Note: the PDK is modified. The flow below ran on ASAP7 with modified .lib files, in which the cells' delays, pin capacitances and power were randomly rescaled. The results are therefore not those of the original ASAP7. The other PDK files (.lef, .gds, wire RC) are unchanged.

===== config.mk =====
export PLATFORM = asap7
export DESIGN_NAME = ecdh_session_ctrl
export DESIGN_NICKNAME = d
export VERILOG_FILES = /design/src/rtl/ecdh_session_ctrl_pkg.sv /design/src/rtl/ecdh_session_ctrl.sv
export SDC_FILE = /design/constraint.sdc
export NUM_CORES = 2
export LEC_CHECK = 0
export BUFFER_PORTS_ARGS = -buffer_cell BUFx2_ASAP7_75t_R
export CORE_AREA = 1 1 65.1 65.3
export CORNER = TC
export CTS_CLUSTER_SIZE = 14
export DETAILED_ROUTE_END_ITERATION = 8
export DIE_AREA = 0 0 66.1 66.3
export GPL_TIMING_DRIVEN = 0
export PLACE_DENSITY = 0.34
export SLEW_MARGIN = 10
export SYNTH_ARGS = -nofsm -noshare
export SYNTH_HDL_FRONTEND = slang
export SYNTH_SLANG_ARGS = --single-unit
export TC_NLDM_LIB_FILES = /design/modified/asap7sc7p5t_AO_RVT_TT_nldm_211120.lib /design/modified/asap7sc7p5t_INVBUF_RVT_TT_nldm_220122.lib /design/modified/asap7sc7p5t_OA_RVT_TT_nldm_211120.lib /design/modified/asap7sc7p5t_SIMPLE_RVT_TT_nldm_211120.lib /design/modified/asap7sc7p5t_SEQ_RVT_TT_nldm_220123.lib

===== constraint.sdc =====
# times in ps, capacitances in fF
create_clock -name clk -period 820 [get_ports clk]
set_input_delay 0 -clock clk [delete_from_list [all_inputs] [get_ports clk]]
set_output_delay 0 -clock clk [all_outputs]
set_load 1 [all_outputs]

===== src/rtl/ecdh_session_ctrl_pkg.sv =====
// ECDH session controller shared types: operand width, curve base point,
// FSM states, op codes and response error codes.
package ecdh_session_ctrl_pkg;

  localparam int BW_GF = 192;

  // NIST P-192 generator
  localparam logic [BW_GF-1:0] GX =
    192'h188da80eb03090f67cbf20eb43a18800f4ff0afd82ff1012;
  localparam logic [BW_GF-1:0] GY =
    192'h07192b95ffc8da78631011ed6b24cdd573f977a11e794811;

  typedef enum logic [1:0] {
    ST_IDLE,
    ST_ISSUE,
    ST_WAIT,
    ST_RESP
  } state_t;

  localparam logic OP_KEYGEN = 1'b0;
  localparam logic OP_SHARED = 1'b1;

  localparam logic [1:0] ERR_OK   = 2'd0;
  localparam logic [1:0] ERR_ZERO = 2'd1;
  localparam logic [1:0] ERR_WDOG = 2'd2;

endpackage


===== src/rtl/ecdh_session_ctrl.sv =====
// ECDH job initiator for the EC scalar-multiply engine (KEYGEN / SHARED).
// Optional watchdog on the engine wait: define ECDH_WATCHDOG_EN.
module ecdh_session_ctrl
  import ecdh_session_ctrl_pkg::*;
#(
  parameter int BW = BW_GF,
  parameter logic [31:0] WDOG_MAX = 32'hFFFF
) (
  input  logic          clk,
  input  logic          rst,
  input  logic          req_valid,
  output logic          req_ready,
  input  logic          req_op,
  input  logic [BW-1:0] req_key,
  input  logic [BW-1:0] req_px,
  input  logic [BW-1:0] req_py,
  output logic          resp_valid,
  input  logic          resp_ready,
  output logic [BW-1:0] resp_x,
  output logic [BW-1:0] resp_y,
  output logic [1:0]    resp_err,
  output logic          sm_start,
  output logic [BW-1:0] sm_k,
  output logic [BW-1:0] sm_px,
  output logic [BW-1:0] sm_py,
  input  logic [BW-1:0] sm_qx,
  input  logic [BW-1:0] sm_qy,
  input  logic          sm_valid
);

  state_t state;

`ifdef ECDH_WATCHDOG_EN
  logic [31:0] wdog;
`endif

  always_ff @(posedge clk) begin
    if (rst) begin
      state      <= ST_IDLE;
      req_ready  <= 1'b1;
      resp_valid <= 1'b0;
      resp_x     <= '0;
      resp_y     <= '0;
      resp_err   <= ERR_OK;
      sm_start   <= 1'b0;
      sm_k       <= '0;
      sm_px      <= '0;
      sm_py      <= '0;
`ifdef ECDH_WATCHDOG_EN
      wdog       <= '0;
`endif
    end else begin
      sm_start <= 1'b0;
      case (state)
        ST_IDLE: begin
          if (req_valid && req_ready) begin
            req_ready <= 1'b0;
            sm_k      <= req_key;
            if (req_op == OP_SHARED) begin
              sm_px <= req_px;
              sm_py <= req_py;
            end else begin
              sm_px <= BW'(GX);
              sm_py <= BW'(GY);
            end
            if (req_key == '0) begin
              state      <= ST_RESP;
              resp_valid <= 1'b1;
              resp_err   <= ERR_ZERO;
              resp_x     <= '0;
              resp_y     <= '0;
            end else begin
              state    <= ST_ISSUE;
              sm_start <= 1'b1;
            end
          end
        end
        ST_ISSUE: begin
          state <= ST_WAIT;
`ifdef ECDH_WATCHDOG_EN
          wdog  <= '0;
`endif
        end
        ST_WAIT: begin
          if (sm_valid) begin
            state      <= ST_RESP;
            resp_valid <= 1'b1;
            resp_x     <= sm_qx;
            resp_y     <= sm_qy;
            resp_err   <= ERR_OK;
`ifdef ECDH_WATCHDOG_EN
          end else if (wdog == WDOG_MAX - 32'd1) begin
            state      <= ST_RESP;
            resp_valid <= 1'b1;
            resp_x     <= '0;
            resp_y     <= '0;
            resp_err   <= ERR_WDOG;
          end else begin
            wdog <= wdog + 32'd1;
`endif
          end
        end
        ST_RESP: begin
          if (resp_ready) begin
            state      <= ST_IDLE;
            resp_valid <= 1'b0;
            req_ready  <= 1'b1;
          end
        end
        default: state <= ST_IDLE;
      endcase
    end
  end

endmodule


===== asap7_excerpts/config.mk =====
# Excerpt of asap7/config.mk
# The design's config.mk overrides what is set with ?=.
export DONT_USE_CELLS          = *x1p*_ASAP7* *xp*_ASAP7*
export DONT_USE_CELLS          += SDF* ICG*
export IO_PLACER_H             ?= M4
export IO_PLACER_V             ?= M5
export MIN_ROUTING_LAYER       ?= M2
export MIN_CLK_ROUTING_LAYER   ?= M4
export MAX_ROUTING_LAYER       ?= M7

===== asap7_excerpts/tech.lef =====
# Excerpt of asap7/lef/asap7_tech_1x_201209.lef
LAYER M2
  TYPE ROUTING ;
  DIRECTION HORIZONTAL ;
  WIDTH 0.018 ;
  PITCH 0.045 0.036 ;
END M2
LAYER M3
  TYPE ROUTING ;
  DIRECTION VERTICAL ;
  PITCH 0.036 ;
  WIDTH 0.018 ;
END M3
LAYER M4
  TYPE ROUTING ;
  DIRECTION HORIZONTAL ;
  PITCH 0.048 ;
  WIDTH 0.024 ;
END M4
LAYER M5
  TYPE ROUTING ;
  DIRECTION VERTICAL ;
  PITCH 0.048 ;
  WIDTH 0.024 ;
END M5
LAYER M6
  TYPE ROUTING ;
  DIRECTION HORIZONTAL ;
  PITCH 0.064 ;
  WIDTH 0.032 ;
END M6
LAYER M7
  TYPE ROUTING ;
  DIRECTION VERTICAL ;
  PITCH 0.064 ;
  WIDTH 0.032 ;
  TYPE ROUTING ;
  DIRECTION VERTICAL ;
END M7
# Excerpt of asap7/lef/asap7sc7p5t_28_R_1x_220121a.lef
SITE asap7sc7p5t
  CLASS CORE ;
  SIZE 0.054 BY 0.270 ;
END asap7sc7p5t

===== asap7_excerpts/setRC.tcl =====
# Excerpt of asap7/setRC.tcl
# kohm/um and fF/um, for estimates until the routed wires are extracted.
set_layer_rc -layer M2 -resistance 4.62311E-02 -capacitance 1.84542E-01
set_layer_rc -layer M3 -resistance 3.63251E-02 -capacitance 1.53955E-01
set_layer_rc -layer M4 -resistance 2.03083E-02 -capacitance 1.89434E-01
set_layer_rc -layer M5 -resistance 1.93005E-02 -capacitance 1.71593E-01
set_layer_rc -layer M6 -resistance 1.18619E-02 -capacitance 1.76146E-01
set_layer_rc -layer M7 -resistance 1.25311E-02 -capacitance 1.47030E-01
set_wire_rc -signal -resistance 3.23151E-02 -capacitance 1.73323E-01
set_wire_rc -clock -resistance 5.13971E-02 -capacitance 1.44549E-01

===== asap7_excerpts/modified/cells.lib =====
/* modified .lib: these are not the original PDK's values */
/* An excerpt, not the whole library; the values are the modified ones that the flow read. It holds,
   for a selection of cell families, the type with the most total area after synthesis. It also
   covers part of the worst setup path after layout. Some of that path's arcs have their delay
   table, with only the index points near the path's slews and loads. The other tables are samples,
   cut to their first index points. Units and nominal conditions, the same in each file, are given
   once. Other cells, attributes and tables are omitted. */
/* /design/modified/asap7sc7p5t_AO_RVT_TT_nldm_211120.lib (modified) */
library (asap7sc7p5t_AO_RVT_TT_nldm_211120) {
  delay_model : table_lookup;
  capacitive_load_unit (1,ff);
  leakage_power_unit : "1pW";
  time_unit : "1ps";
  voltage_unit : "1V";
  nom_voltage : 0.7;
  lu_table_template (delay_template_7x7_x1) {
    variable_1 : input_net_transition;
    variable_2 : total_output_net_capacitance;
  }
  cell (AO21x1_ASAP7_75t_R) {
    area : 0.08748;
    leakage_power () {
      value : 111.626;
    }
    pin (Y) {
      direction : output;
      function : "(A1 * A2) + (B)";
      timing () {
        related_pin : "A1";
        timing_sense : positive_unate;
        timing_type : combinational;
        cell_rise (delay_template_7x7_x1) {
          index_1 ("20, 40, 80");
          index_2 ("0.72, 1.44");
          values ( \
            "21.4007, 24.937", \
            "24.8322, 28.4289", \
            "29.607, 33.3115" \
          );
        }
      }
    }
    pin (A1) {
      direction : input;
      capacitance : 0.66723;
      rise_capacitance : 0.66723;
      fall_capacitance : 0.656975;
    }
    pin (A2) {
      direction : input;
      capacitance : 0.684024;
      rise_capacitance : 0.684024;
      fall_capacitance : 0.683532;
    }
    pin (B) {
      direction : input;
      capacitance : 0.684884;
      rise_capacitance : 0.677412;
      fall_capacitance : 0.684884;
    }
  }
}
/* /design/modified/asap7sc7p5t_INVBUF_RVT_TT_nldm_220122.lib (modified) */
library (asap7sc7p5t_INVBUF_RVT_TT_nldm_211120) {
  lu_table_template (delay_template_7x7_x1) {
    variable_1 : input_net_transition;
    variable_2 : total_output_net_capacitance;
  }
  power_lut_template (power_template_7x7_x1) {
    variable_1 : input_transition_time;
    variable_2 : total_output_net_capacitance;
  }
  cell (BUFx2_ASAP7_75t_R) {
    area : 0.0729;
    leakage_power () {
      value : 175.99;
    }
    pin (Y) {
      direction : output;
      function : "A";
      internal_power () {
        related_pin : "A";
        rise_power (power_template_7x7_x1) {
          index_1 ("5, 10");
          index_2 ("1.44, 2.88");
          values ( \
            "0.224193, 0.234914", \
            "0.219491, 0.229322" \
          );
        }
      }
    }
    pin (A) {
      direction : input;
      capacitance : 0.544965;
      rise_capacitance : 0.544965;
      fall_capacitance : 0.544915;
    }
  }
  cell (BUFx6f_ASAP7_75t_R) {
    area : 0.1458;
    pin (Y) {
      direction : output;
      function : "A";
      timing () {
        related_pin : "A";
        timing_sense : positive_unate;
        timing_type : combinational;
        cell_rise (delay_template_7x7_x1) {
          index_1 ("20, 40, 80, 160");
          index_2 ("5.76, 11.52");
          values ( \
            "35.1902, 41.9332", \
            "43.2332, 50.0503", \
            "54.2255, 61.1613", \
            "68.8499, 76.1387" \
          );
        }
      }
    }
    pin (A) {
      direction : input;
      capacitance : 1.22693;
      rise_capacitance : 1.22572;
      fall_capacitance : 1.22693;
    }
  }
  cell (INVx1_ASAP7_75t_R) {
    area : 0.04374;
    leakage_power () {
      value : 78.7846;
    }
    pin (Y) {
      direction : output;
      function : "!A";
      timing () {
        related_pin : "A";
        timing_sense : negative_unate;
        timing_type : combinational;
        cell_rise (delay_template_7x7_x1) {
          index_1 ("5, 10, 20");
          index_2 ("0.72, 1.44, 2.88");
          values ( \
            "7.59787, 10.8254, 17.1331", \
            "9.5693, 12.7775, 19.0442", \
            "12.7525, 16.7955, 23.2811" \
          );
        }
      }
    }
    pin (A) {
      direction : input;
      capacitance : 0.756312;
      rise_capacitance : 0.756312;
      fall_capacitance : 0.755969;
    }
  }
}
/* /design/modified/asap7sc7p5t_OA_RVT_TT_nldm_211120.lib (modified) */
library (asap7sc7p5t_OA_RVT_TT_nldm_211120) {
  lu_table_template (delay_template_7x7_x1) {
    variable_1 : input_net_transition;
    variable_2 : total_output_net_capacitance;
  }
  power_lut_template (power_template_7x7_x1) {
    variable_1 : input_transition_time;
    variable_2 : total_output_net_capacitance;
  }
  cell (OA211x2_ASAP7_75t_R) {
    area : 0.11664;
    leakage_power () {
      value : 129.926;
    }
    pin (Y) {
      direction : output;
      function : "(A1 * B * C) + (A2 * B * C)";
      internal_power () {
        related_pin : "C";
        when : "(!A1 * A2 * B)";
        rise_power (power_template_7x7_x1) {
          index_1 ("5, 10");
          index_2 ("1.44, 2.88");
          values ( \
            "0.176977, 0.182791", \
            "0.175124, 0.181068" \
          );
        }
      }
    }
    pin (A1) {
      direction : input;
      capacitance : 0.468568;
      rise_capacitance : 0.463798;
      fall_capacitance : 0.468568;
    }
    pin (A2) {
      direction : input;
      capacitance : 0.496232;
      rise_capacitance : 0.495985;
      fall_capacitance : 0.496232;
    }
    pin (B) {
      direction : input;
      capacitance : 0.37806;
      rise_capacitance : 0.37806;
      fall_capacitance : 0.372047;
    }
    pin (C) {
      direction : input;
      capacitance : 0.388276;
      rise_capacitance : 0.388276;
      fall_capacitance : 0.380022;
    }
  }
  cell (OAI21x1_ASAP7_75t_R) {
    area : 0.11664;
    pin (Y) {
      direction : output;
      function : "(!A1 * !A2) + (!B)";
      timing () {
        related_pin : "A1";
        timing_sense : negative_unate;
        timing_type : combinational;
        cell_rise (delay_template_7x7_x1) {
          index_1 ("160, 320");
          index_2 ("0.72, 1.44");
          values ( \
            "47.9586, 57.8507", \
            "65.5295, 78.2197" \
          );
        }
      }
    }
    pin (A1) {
      direction : input;
      capacitance : 1.0679;
      rise_capacitance : 1.0679;
      fall_capacitance : 1.05317;
    }
    pin (A2) {
      direction : input;
      capacitance : 0.914397;
      rise_capacitance : 0.914397;
      fall_capacitance : 0.914325;
    }
    pin (B) {
      direction : input;
      capacitance : 1.20066;
      rise_capacitance : 1.19861;
      fall_capacitance : 1.20066;
    }
  }
}
/* /design/modified/asap7sc7p5t_SIMPLE_RVT_TT_nldm_211120.lib (modified) */
library (asap7sc7p5t_SIMPLE_RVT_TT_nldm_211120) {
  lu_table_template (delay_template_7x7_x1) {
    variable_1 : input_net_transition;
    variable_2 : total_output_net_capacitance;
  }
  cell (AND3x1_ASAP7_75t_R) {
    area : 0.08748;
    leakage_power () {
      value : 130.988;
    }
    pin (Y) {
      direction : output;
      function : "(A * B * C)";
      timing () {
        related_pin : "B";
        timing_sense : positive_unate;
        timing_type : combinational;
        cell_rise (delay_template_7x7_x1) {
          index_1 ("40, 80");
          index_2 ("0.72, 1.44, 2.88, 5.76");
          values ( \
            "34.7942, 39.216, 46.739, 60.4074", \
            "41.5068, 45.9584, 53.6225, 67.4967" \
          );
        }
      }
    }
    pin (A) {
      direction : input;
      capacitance : 0.513087;
      rise_capacitance : 0.512519;
      fall_capacitance : 0.513087;
    }
    pin (B) {
      direction : input;
      capacitance : 0.481123;
      rise_capacitance : 0.481123;
      fall_capacitance : 0.470758;
    }
    pin (C) {
      direction : input;
      capacitance : 0.480492;
      rise_capacitance : 0.480492;
      fall_capacitance : 0.469171;
    }
  }
  cell (NAND2x1_ASAP7_75t_R) {
    area : 0.08748;
    leakage_power () {
      value : 84.849;
    }
    pin (Y) {
      direction : output;
      function : "(!A) + (!B)";
      timing () {
        related_pin : "B";
        timing_sense : negative_unate;
        timing_type : combinational;
        cell_fall (delay_template_7x7_x1) {
          index_1 ("10, 20, 40");
          index_2 ("11.52, 23.04");
          values ( \
            "42.2297, 77.8756", \
            "45.7687, 81.3416", \
            "53.2818, 88.7297" \
          );
        }
      }
    }
    pin (A) {
      direction : input;
      capacitance : 1.25753;
      rise_capacitance : 1.25753;
      fall_capacitance : 1.21154;
    }
    pin (B) {
      direction : input;
      capacitance : 1.25772;
      rise_capacitance : 1.25583;
      fall_capacitance : 1.25772;
    }
  }
  cell (NOR2x1_ASAP7_75t_R) {
    area : 0.08748;
    leakage_power () {
      value : 93.5516;
    }
    pin (Y) {
      direction : output;
      function : "(!A * !B)";
      timing () {
        related_pin : "A";
        timing_sense : negative_unate;
        timing_type : combinational;
        cell_rise (delay_template_7x7_x1) {
          index_1 ("5, 10");
          index_2 ("0.72, 1.44");
          values ( \
            "16.9979, 22.1364", \
            "19.7518, 24.9308" \
          );
        }
      }
    }
    pin (A) {
      direction : input;
      capacitance : 1.12152;
      rise_capacitance : 1.07939;
      fall_capacitance : 1.12152;
    }
    pin (B) {
      direction : input;
      capacitance : 1.13924;
      rise_capacitance : 1.13924;
      fall_capacitance : 1.13648;
    }
  }
  cell (OR2x2_ASAP7_75t_R) {
    area : 0.08748;
    leakage_power () {
      value : 253.814;
    }
    pin (Y) {
      direction : output;
      function : "(A) + (B)";
    }
    pin (A) {
      direction : input;
      capacitance : 0.643531;
      rise_capacitance : 0.629232;
      fall_capacitance : 0.643531;
    }
    pin (B) {
      direction : input;
      capacitance : 0.66137;
      rise_capacitance : 0.66137;
      fall_capacitance : 0.65984;
    }
  }
  cell (OR3x1_ASAP7_75t_R) {
    area : 0.08748;
    pin (Y) {
      direction : output;
      function : "(A) + (B) + (C)";
      timing () {
        related_pin : "C";
        timing_sense : positive_unate;
        timing_type : combinational;
        cell_fall (delay_template_7x7_x1) {
          index_1 ("80, 160");
          index_2 ("5.76, 11.52, 23.04, 46.08");
          values ( \
            "95.6398, 126.106, 185.342, 303.272", \
            "109.551, 140.338, 199.887, 317.989" \
          );
        }
      }
    }
    pin (A) {
      direction : input;
      capacitance : 0.751216;
      rise_capacitance : 0.751216;
      fall_capacitance : 0.748553;
    }
    pin (B) {
      direction : input;
      capacitance : 0.702389;
      rise_capacitance : 0.688014;
      fall_capacitance : 0.702389;
    }
    pin (C) {
      direction : input;
      capacitance : 0.702752;
      rise_capacitance : 0.687036;
      fall_capacitance : 0.702752;
    }
  }
  cell (TIELOx1_ASAP7_75t_R) {
    area : 0.04374;
    leakage_power () {
      value : 1.5397;
    }
    pin (L) {
      direction : output;
      function : "0";
    }
  }
}
/* /design/modified/asap7sc7p5t_SEQ_RVT_TT_nldm_220123.lib (modified) */
library (asap7sc7p5t_SEQ_RVT_TT_nldm_220123) {
  lu_table_template (delay_template_7x7) {
    variable_1 : input_net_transition;
    variable_2 : total_output_net_capacitance;
  }
  power_lut_template (passive_power_template_7x1) {
    variable_1 : input_transition_time;
  }
  cell (DFFHQNx1_ASAP7_75t_R) {
    area : 0.2916;
    leakage_power () {
      value : 337.713;
    }
    pin (QN) {
      direction : output;
      function : "IQN";
      timing () {
        related_pin : "CLK";
        timing_sense : non_unate;
        timing_type : rising_edge;
        cell_rise (delay_template_7x7) {
          index_1 ("20, 40");
          index_2 ("0.72, 1.44");
          values ( \
            "73.6548, 80.5841", \
            "81.324, 88.2564" \
          );
        }
      }
    }
    pin (CLK) {
      direction : input;
      capacitance : 0.484231;
      rise_capacitance : 0.483956;
      fall_capacitance : 0.484231;
      internal_power () {
        when : "(!D * !QN)";
        fall_power (passive_power_template_7x1) {
          index_1 ("5, 10");
          values ( \
            "0.573837, 0.570405" \
          );
        }
      }
    }
    pin (D) {
      direction : input;
      capacitance : 0.569998;
      rise_capacitance : 0.569998;
      fall_capacitance : 0.56682;
    }
    ff (IQN,IQNN) {
      clocked_on : "CLK";
      next_state : "!D";
    }
  }
}

The following results are with the modified .lib, not the original.
# [Cells and area after synthesis, for the excerpt's cell types]
[synth_cell_usage] lib_cell="DFFHQNx1" count=966 area_um2=281.686
[synth_cell_usage] lib_cell="OA211x2" count=762 area_um2=88.880
[synth_cell_usage] lib_cell="BUFx2" count=887 area_um2=64.662
[synth_cell_usage] lib_cell="INVx1" count=970 area_um2=42.428
[synth_cell_usage] lib_cell="AO21x1" count=387 area_um2=33.855
[synth_cell_usage] lib_cell="AND3x1" count=386 area_um2=33.767
[synth_cell_usage] lib_cell="NOR2x1" count=386 area_um2=33.767
[synth_cell_usage] lib_cell="OR2x2" count=193 area_um2=16.884
[synth_cell_usage] lib_cell="OR3x1" count=185 area_um2=16.184
[synth_cell_usage] lib_cell="NAND2x1" count=3 area_um2=0.262
[synth_cell_usage] lib_cell="OAI21x1" count=1 area_um2=0.117
[synth_cell_usage] lib_cell="TIELOx1" count=1 area_um2=0.044
[synth_cell_usage] lib_cell="other types (6)" count=266 area_um2=30.458
[synth_cell_usage] lib_cell="all cells" count=5393 area_um2=642.993

# [Slew, load and delay along the final worst setup path]
# Loads are pin plus wire capacitance. Wire resistance can move a delay away from a plain table lookup.
[layout_path_start] kind="register to register" launch_clock_arrival_ps=204.6
[layout_path_arcs] lib_cell="DFFHQNx1" arc="CLK -> QN" edge_in_out="rise -> rise" wire_delay_in_ps=0.0 input_slew_ps=23.2 fanout=1 output_load_fF=0.56 cell_delay_ps=73.3 t_out_ps=277.9
[layout_path_arcs] lib_cell="BUFx2" arc="A -> Y" edge_in_out="rise -> rise" wire_delay_in_ps=0.0 input_slew_ps=22.6 fanout=9 output_load_fF=7.14 cell_delay_ps=55.2 t_out_ps=333.1
[layout_path_arcs] lib_cell="AND3x1" arc="B -> Y" edge_in_out="rise -> rise" wire_delay_in_ps=0.6 input_slew_ps=57.6 fanout=2 output_load_fF=1.89 cell_delay_ps=44.5 t_out_ps=378.2
[layout_path_arcs] lib_cell="NAND2x1" arc="B -> Y" edge_in_out="rise -> fall" wire_delay_in_ps=0.2 input_slew_ps=27.5 fanout=10 output_load_fF=13.69 cell_delay_ps=49.2 t_out_ps=427.6
[layout_path_arcs] lib_cell="OR3x1" arc="C -> Y" edge_in_out="fall -> fall" wire_delay_in_ps=7.7 input_slew_ps=108.9 fanout=7 output_load_fF=12.66 cell_delay_ps=129.0 t_out_ps=564.3
[layout_path_arcs] lib_cell="OAI21x1" arc="A1 -> Y" edge_in_out="fall -> rise" wire_delay_in_ps=15.2 input_slew_ps=166.1 fanout=1 output_load_fF=1.37 cell_delay_ps=57.7 t_out_ps=637.2
[layout_path_arcs] lib_cell="BUFx6f" arc="A -> Y" edge_in_out="rise -> rise" wire_delay_in_ps=0.1 input_slew_ps=66.4 fanout=6 output_load_fF=8.62 cell_delay_ps=52.8 t_out_ps=690.1
[layout_path_arcs] lib_cell="BUFx2" arc="A -> Y" edge_in_out="rise -> rise" wire_delay_in_ps=3.2 input_slew_ps=32.5 fanout=10 output_load_fF=13.28 cell_delay_ps=76.0 t_out_ps=769.3
[layout_path_arcs] lib_cell="BUFx2" arc="A -> Y" edge_in_out="rise -> rise" wire_delay_in_ps=2.1 input_slew_ps=106.4 fanout=10 output_load_fF=8.97 cell_delay_ps=85.5 t_out_ps=857.0
[layout_path_arcs] lib_cell="AO21x1" arc="A1 -> Y" edge_in_out="rise -> rise" wire_delay_in_ps=2.2 input_slew_ps=74.2 fanout=1 output_load_fF=0.62 cell_delay_ps=28.4 t_out_ps=887.5
[layout_path_arcs] lib_cell="BUFx2" arc="A -> Y" edge_in_out="rise -> rise" wire_delay_in_ps=0.0 input_slew_ps=12.1 fanout=1 output_load_fF=0.62 cell_delay_ps=28.2 t_out_ps=915.8
[layout_path_end] t_arrival_ps=915.8 required_ps=993.8 setup_slack_ps=77.9

The following results are with the modified .lib, not the original.
==> metrics.csv <==
stage,metric,value,unit
run_status,outcome,"complete, but fails checks",
run_status,failing checks,hold timing,
floorplanning,Core Box Area,0.00410,mm2
drt,"antenna viol nets, final",0,
logic_synthesis,Syn Std Cell Area,643,um2
critical_path,startpoint types,register,
critical_path,WP data required,994,ps
power,Final Total Pwr,4.58,mW
drt,via count,77340,
clocking,root buf cell,BUFx16f,
logic_synthesis,Yosys cell types,18,
clocking,post-CTS sizing,0,
drt,routed wire length,42.3,mm
drt,wire length on M4,5.44,mm
critical_path,Reg-to-Reg Start,state[0],
critical_path,critical-path maximum fanout,10,
clocking,Worst-path clk slew,23,ps
layout,share of layout cells above drive strength 1,67.8,%
sta,Worst-Margin Slew,201,ps
logic_synthesis,syn nets,6359,
clocking,H-tree Lvls,3,
layout,Util after Layout,27.0,%
critical_path,Reg2Reg Setup Slack,78,ps
sta,final hold violations,580,
critical_path,crit path capture,resp_y[190],
sta,crit share post-route,90.5,%
floorplanning,Die Span X,66.1,um
logic_synthesis,Avg Inst Size Synth,0.119,um2
drt,routed length on M3,20.4,mm
drt,First DRT Iteration DRCs,1288,
floorplanning,initial core utilization,15.7,%
placement,routability-driven placement congestion ratio,0.659,
logic_synthesis,Synth warnings,1,
critical_path,CP startpoint,state[0],
clocking,later-pin clock latency in the skew report,205,ps
clocking,Clock Sinks,966,
drt,DR WL/cell,3.61,um
placement,Placed Area,805,um2
placement,IO buf count,1928,
logic_synthesis,"Seq/Total Area, Yosys",43.8,%
power,peak supply drop,2.59,mV
logic_synthesis,Cells after Synth,5393,
sta,final setup fails,0,
worst_hold_path,Worst Hold Class,in2reg,
layout,n_diodes,0,
logic_synthesis,Simple-Gate Fraction of Synth Area,16.7,%
critical_path,worst path buffer plus inverter count,5,
sta,Clock Skews,25.7,ps
sta,RSZ-0062 raised after global routing,no,
grt,total congestion overflow,0,
critical_path,"CP delay by family, top",buffers and inverters,
sta,post-route setup TNS,0,ps
drt,M2 WL,13.1,mm
clocking,Num CTS Buffers,84,
logic_synthesis,Seq cells post-synth,966,
critical_path,Setup CP Type,reg2reg,
critical_path,CP endpoint kind,register,
critical_path,crit-path max cell delay,129,ps
drt,Pre-antenna DRT Iters,5,
floorplanning,I/O pin count,1931,
grt,largest net degree at the start of global routing,15,
critical_path,critical path depth,10,
critical_path,crit-path most repeated cell,BUFx2,
critical_path,cell at the slowest stage of the critical path,OR3x1,
layout,post-route design area,0.00110,mm2
grt,first-pass GRT wire length,52.1,mm
layout,final net count,11966,
clocking,CTS tree,done,
logic_synthesis,post-synthesis xor/xnor area fraction,0,%
floorplanning,die height,66.3,um
critical_path,worst r2r path cells,10,
critical_path,R2R Path End,resp_y[190],
sta,final slew viol count,0,
logic_synthesis,adder-cell share of the synthesized area,0,%
run,max_cap viols,0,
placement,dpl hpwl,34.5,mm
power,P_leak,1480,nW
floorplanning,die outline area,0.00438,mm2
sta,Slew HR,37.1,%
sta,WHS,-83.9,ps
drt,drt drc,0,
grt,GRT Util Overall,10.6,%
critical_path,worst path arrival time,916,ps
critical_path,worst-path cell chain,BUFx2 > AND3x1 > NAND2x1 > OR3x1 > OAI21x1 > BUFx6f > BUFx2 > BUFx2 > AO21x1 > BUFx2,
clocking,CTS max path bufs,4,
sta,Tmin final,742,ps
grt,vias in the first global route,61278,
sta,Fmax achieved,1350,MHz
power,PwrDens,4150,mW/mm2
drt,Vias/cell,6.60,
floorplanning,Rows,237,
logic_synthesis,combinational family with the most area after synthesis,compound AO/OA/AOI/OAI gates,
layout,Layout area overhead,71.8,%
logic_synthesis,compound-gate portion of the synthesized area,22.8,%
registers in the layout, summed over array words and instances (netlist names):
name,cells
state,2
resp_x,192
sm_py,192
req_ready,1
sm_k,192
sm_px,192
resp_err,1
resp_valid,1
resp_y,192
sm_start,1
how the worst min path moves through the flow:
stage	endpoint	slack, ps	start	depth (start not counted)
2_1_floorplan	state[1]	0.5	resp_ready	1
3_3_place_gp	sm_py[135]	32	req_py[135]	2
3_5_place_dp	sm_px[147]	32	req_px[147]	2
4_1_cts	resp_y[23]	-185	sm_qy[23]	3
5_1_grt	sm_px[25]	-100	req_px[25]	4
6_report	sm_px[25]	-84	req_px[25]	4
area by class of cell:
cell class / count / area (um2)
fill: 19832 / 2990
sequential: 966 / 282
tie: 1 / 0.0437
buffer: 887 / 64.7
multi-input combinational: 2569 / 254
tap: 713 / 20.8
clock inverter: 8 / 1.71
clock buffer: 88 / 36.4
inverter: 970 / 42.4
timing repair buffer: 5521 / 403
per-layer routing:
layer	global-route usage, %	part of all wire, %	up-vias
M2	18.3	31	41482
M5	5.06	7.8	20
M1	-	-	28769
M6	0.148	0.14	12
M3	22.0	48	5526
M7	0.0850	0.076	-
M4	6.69	13	1531
worst register-to-register path: cells and delay by family (launching register included):
family	cells	stage delay, ps
DFF	1	73
AOI/OAI and AO/OA	2	103
buffers and inverters	5	303
and+or+nand+nor	3	231
report_power, final:
group / leakage, nW / total, mW / internal (mW) / switching [mW]
clock network: 78.4 / 1.91 / 1.30 / 0.607
logic: 1080 / 1.14 / 0.663 / 0.472
registers: 315 / 1.54 / 1.51 / 0.0287
total: 1480 / 4.58 / 3.48 / 1.11
cell usage in the layout (no fill, tap or decap):
cell and count:
OR2x2 193, CKINVDCx10 1, OR5x1 24, CKINVDCx5p33 1, AO21x1 387, NOR2x1 386, INVx1 970, INVx3 1
INVx2 3, BUFx6f 1, OA211x2 762, AO32x1 200, OA21x2 5, CKINVDCx16 1, OR3x1 185, NAND2x1 3
OR4x1 32, AOI221x1 1, AND2x2 4, BUFx4f 3, BUFx3 3, CKINVDCx6p67 1, BUFx16f 9, AND3x1 386
TIELOx1 1, OAI21x1 1, BUFx2 6404, BUFx24 76, DFFHQNx1 966
cell usage after synthesis:
| cell type | count | area (um2) |
|---|---|---|
| INVx1 | 970 | 42.4 |
| DFFHQNx1 | 966 | 282 |
| BUFx2 | 887 | 64.7 |
| OA211x2 | 762 | 88.9 |
| AO21x1 | 387 | 33.9 |
| AND3x1 | 386 | 33.8 |
| NOR2x1 | 386 | 33.8 |
| AO32x1 | 200 | 23.3 |
| OR2x2 | 193 | 16.9 |
| OR3x1 | 185 | 16.2 |
| OR4x1 | 32 | 3.27 |
| OR5x1 | 24 | 2.80 |
| OA21x2 | 5 | 0.510 |
| AND2x2 | 4 | 0.350 |
| NAND2x1 | 3 | 0.262 |
| AOI221x1 | 1 | 0.204 |
| OAI21x1 | 1 | 0.117 |
| TIELOx1 | 1 | 0.0437 |
per-stage QoR:
| step | setup slack (ps) | cells |
|---|---|---|
| floorplan | 275 | 5393 |
| global placement | -151 | 8034 |
| detailed placement | -36.2 | 8037 |
| CTS | 39.4 | 9766 |
| global route | 11.4 | 11723 |
| finish | 77.9 | 11723 |
cells by family after synthesis:
kind of cell / count (synthesis)
other: 1
buffers and inverters: 1857
DFF: 966
AOI/OAI and AO/OA: 1356
and+or+nand+nor: 1213
timing repair:
item | in CTS | in global routing
endpoints found under the hold margin | 965 | 964
setup buffers | 3 | 0
hold buffers | 1630 | 1957
setup endpoints to repair | 180 | 0
Power figures use the tool's default switching activity.
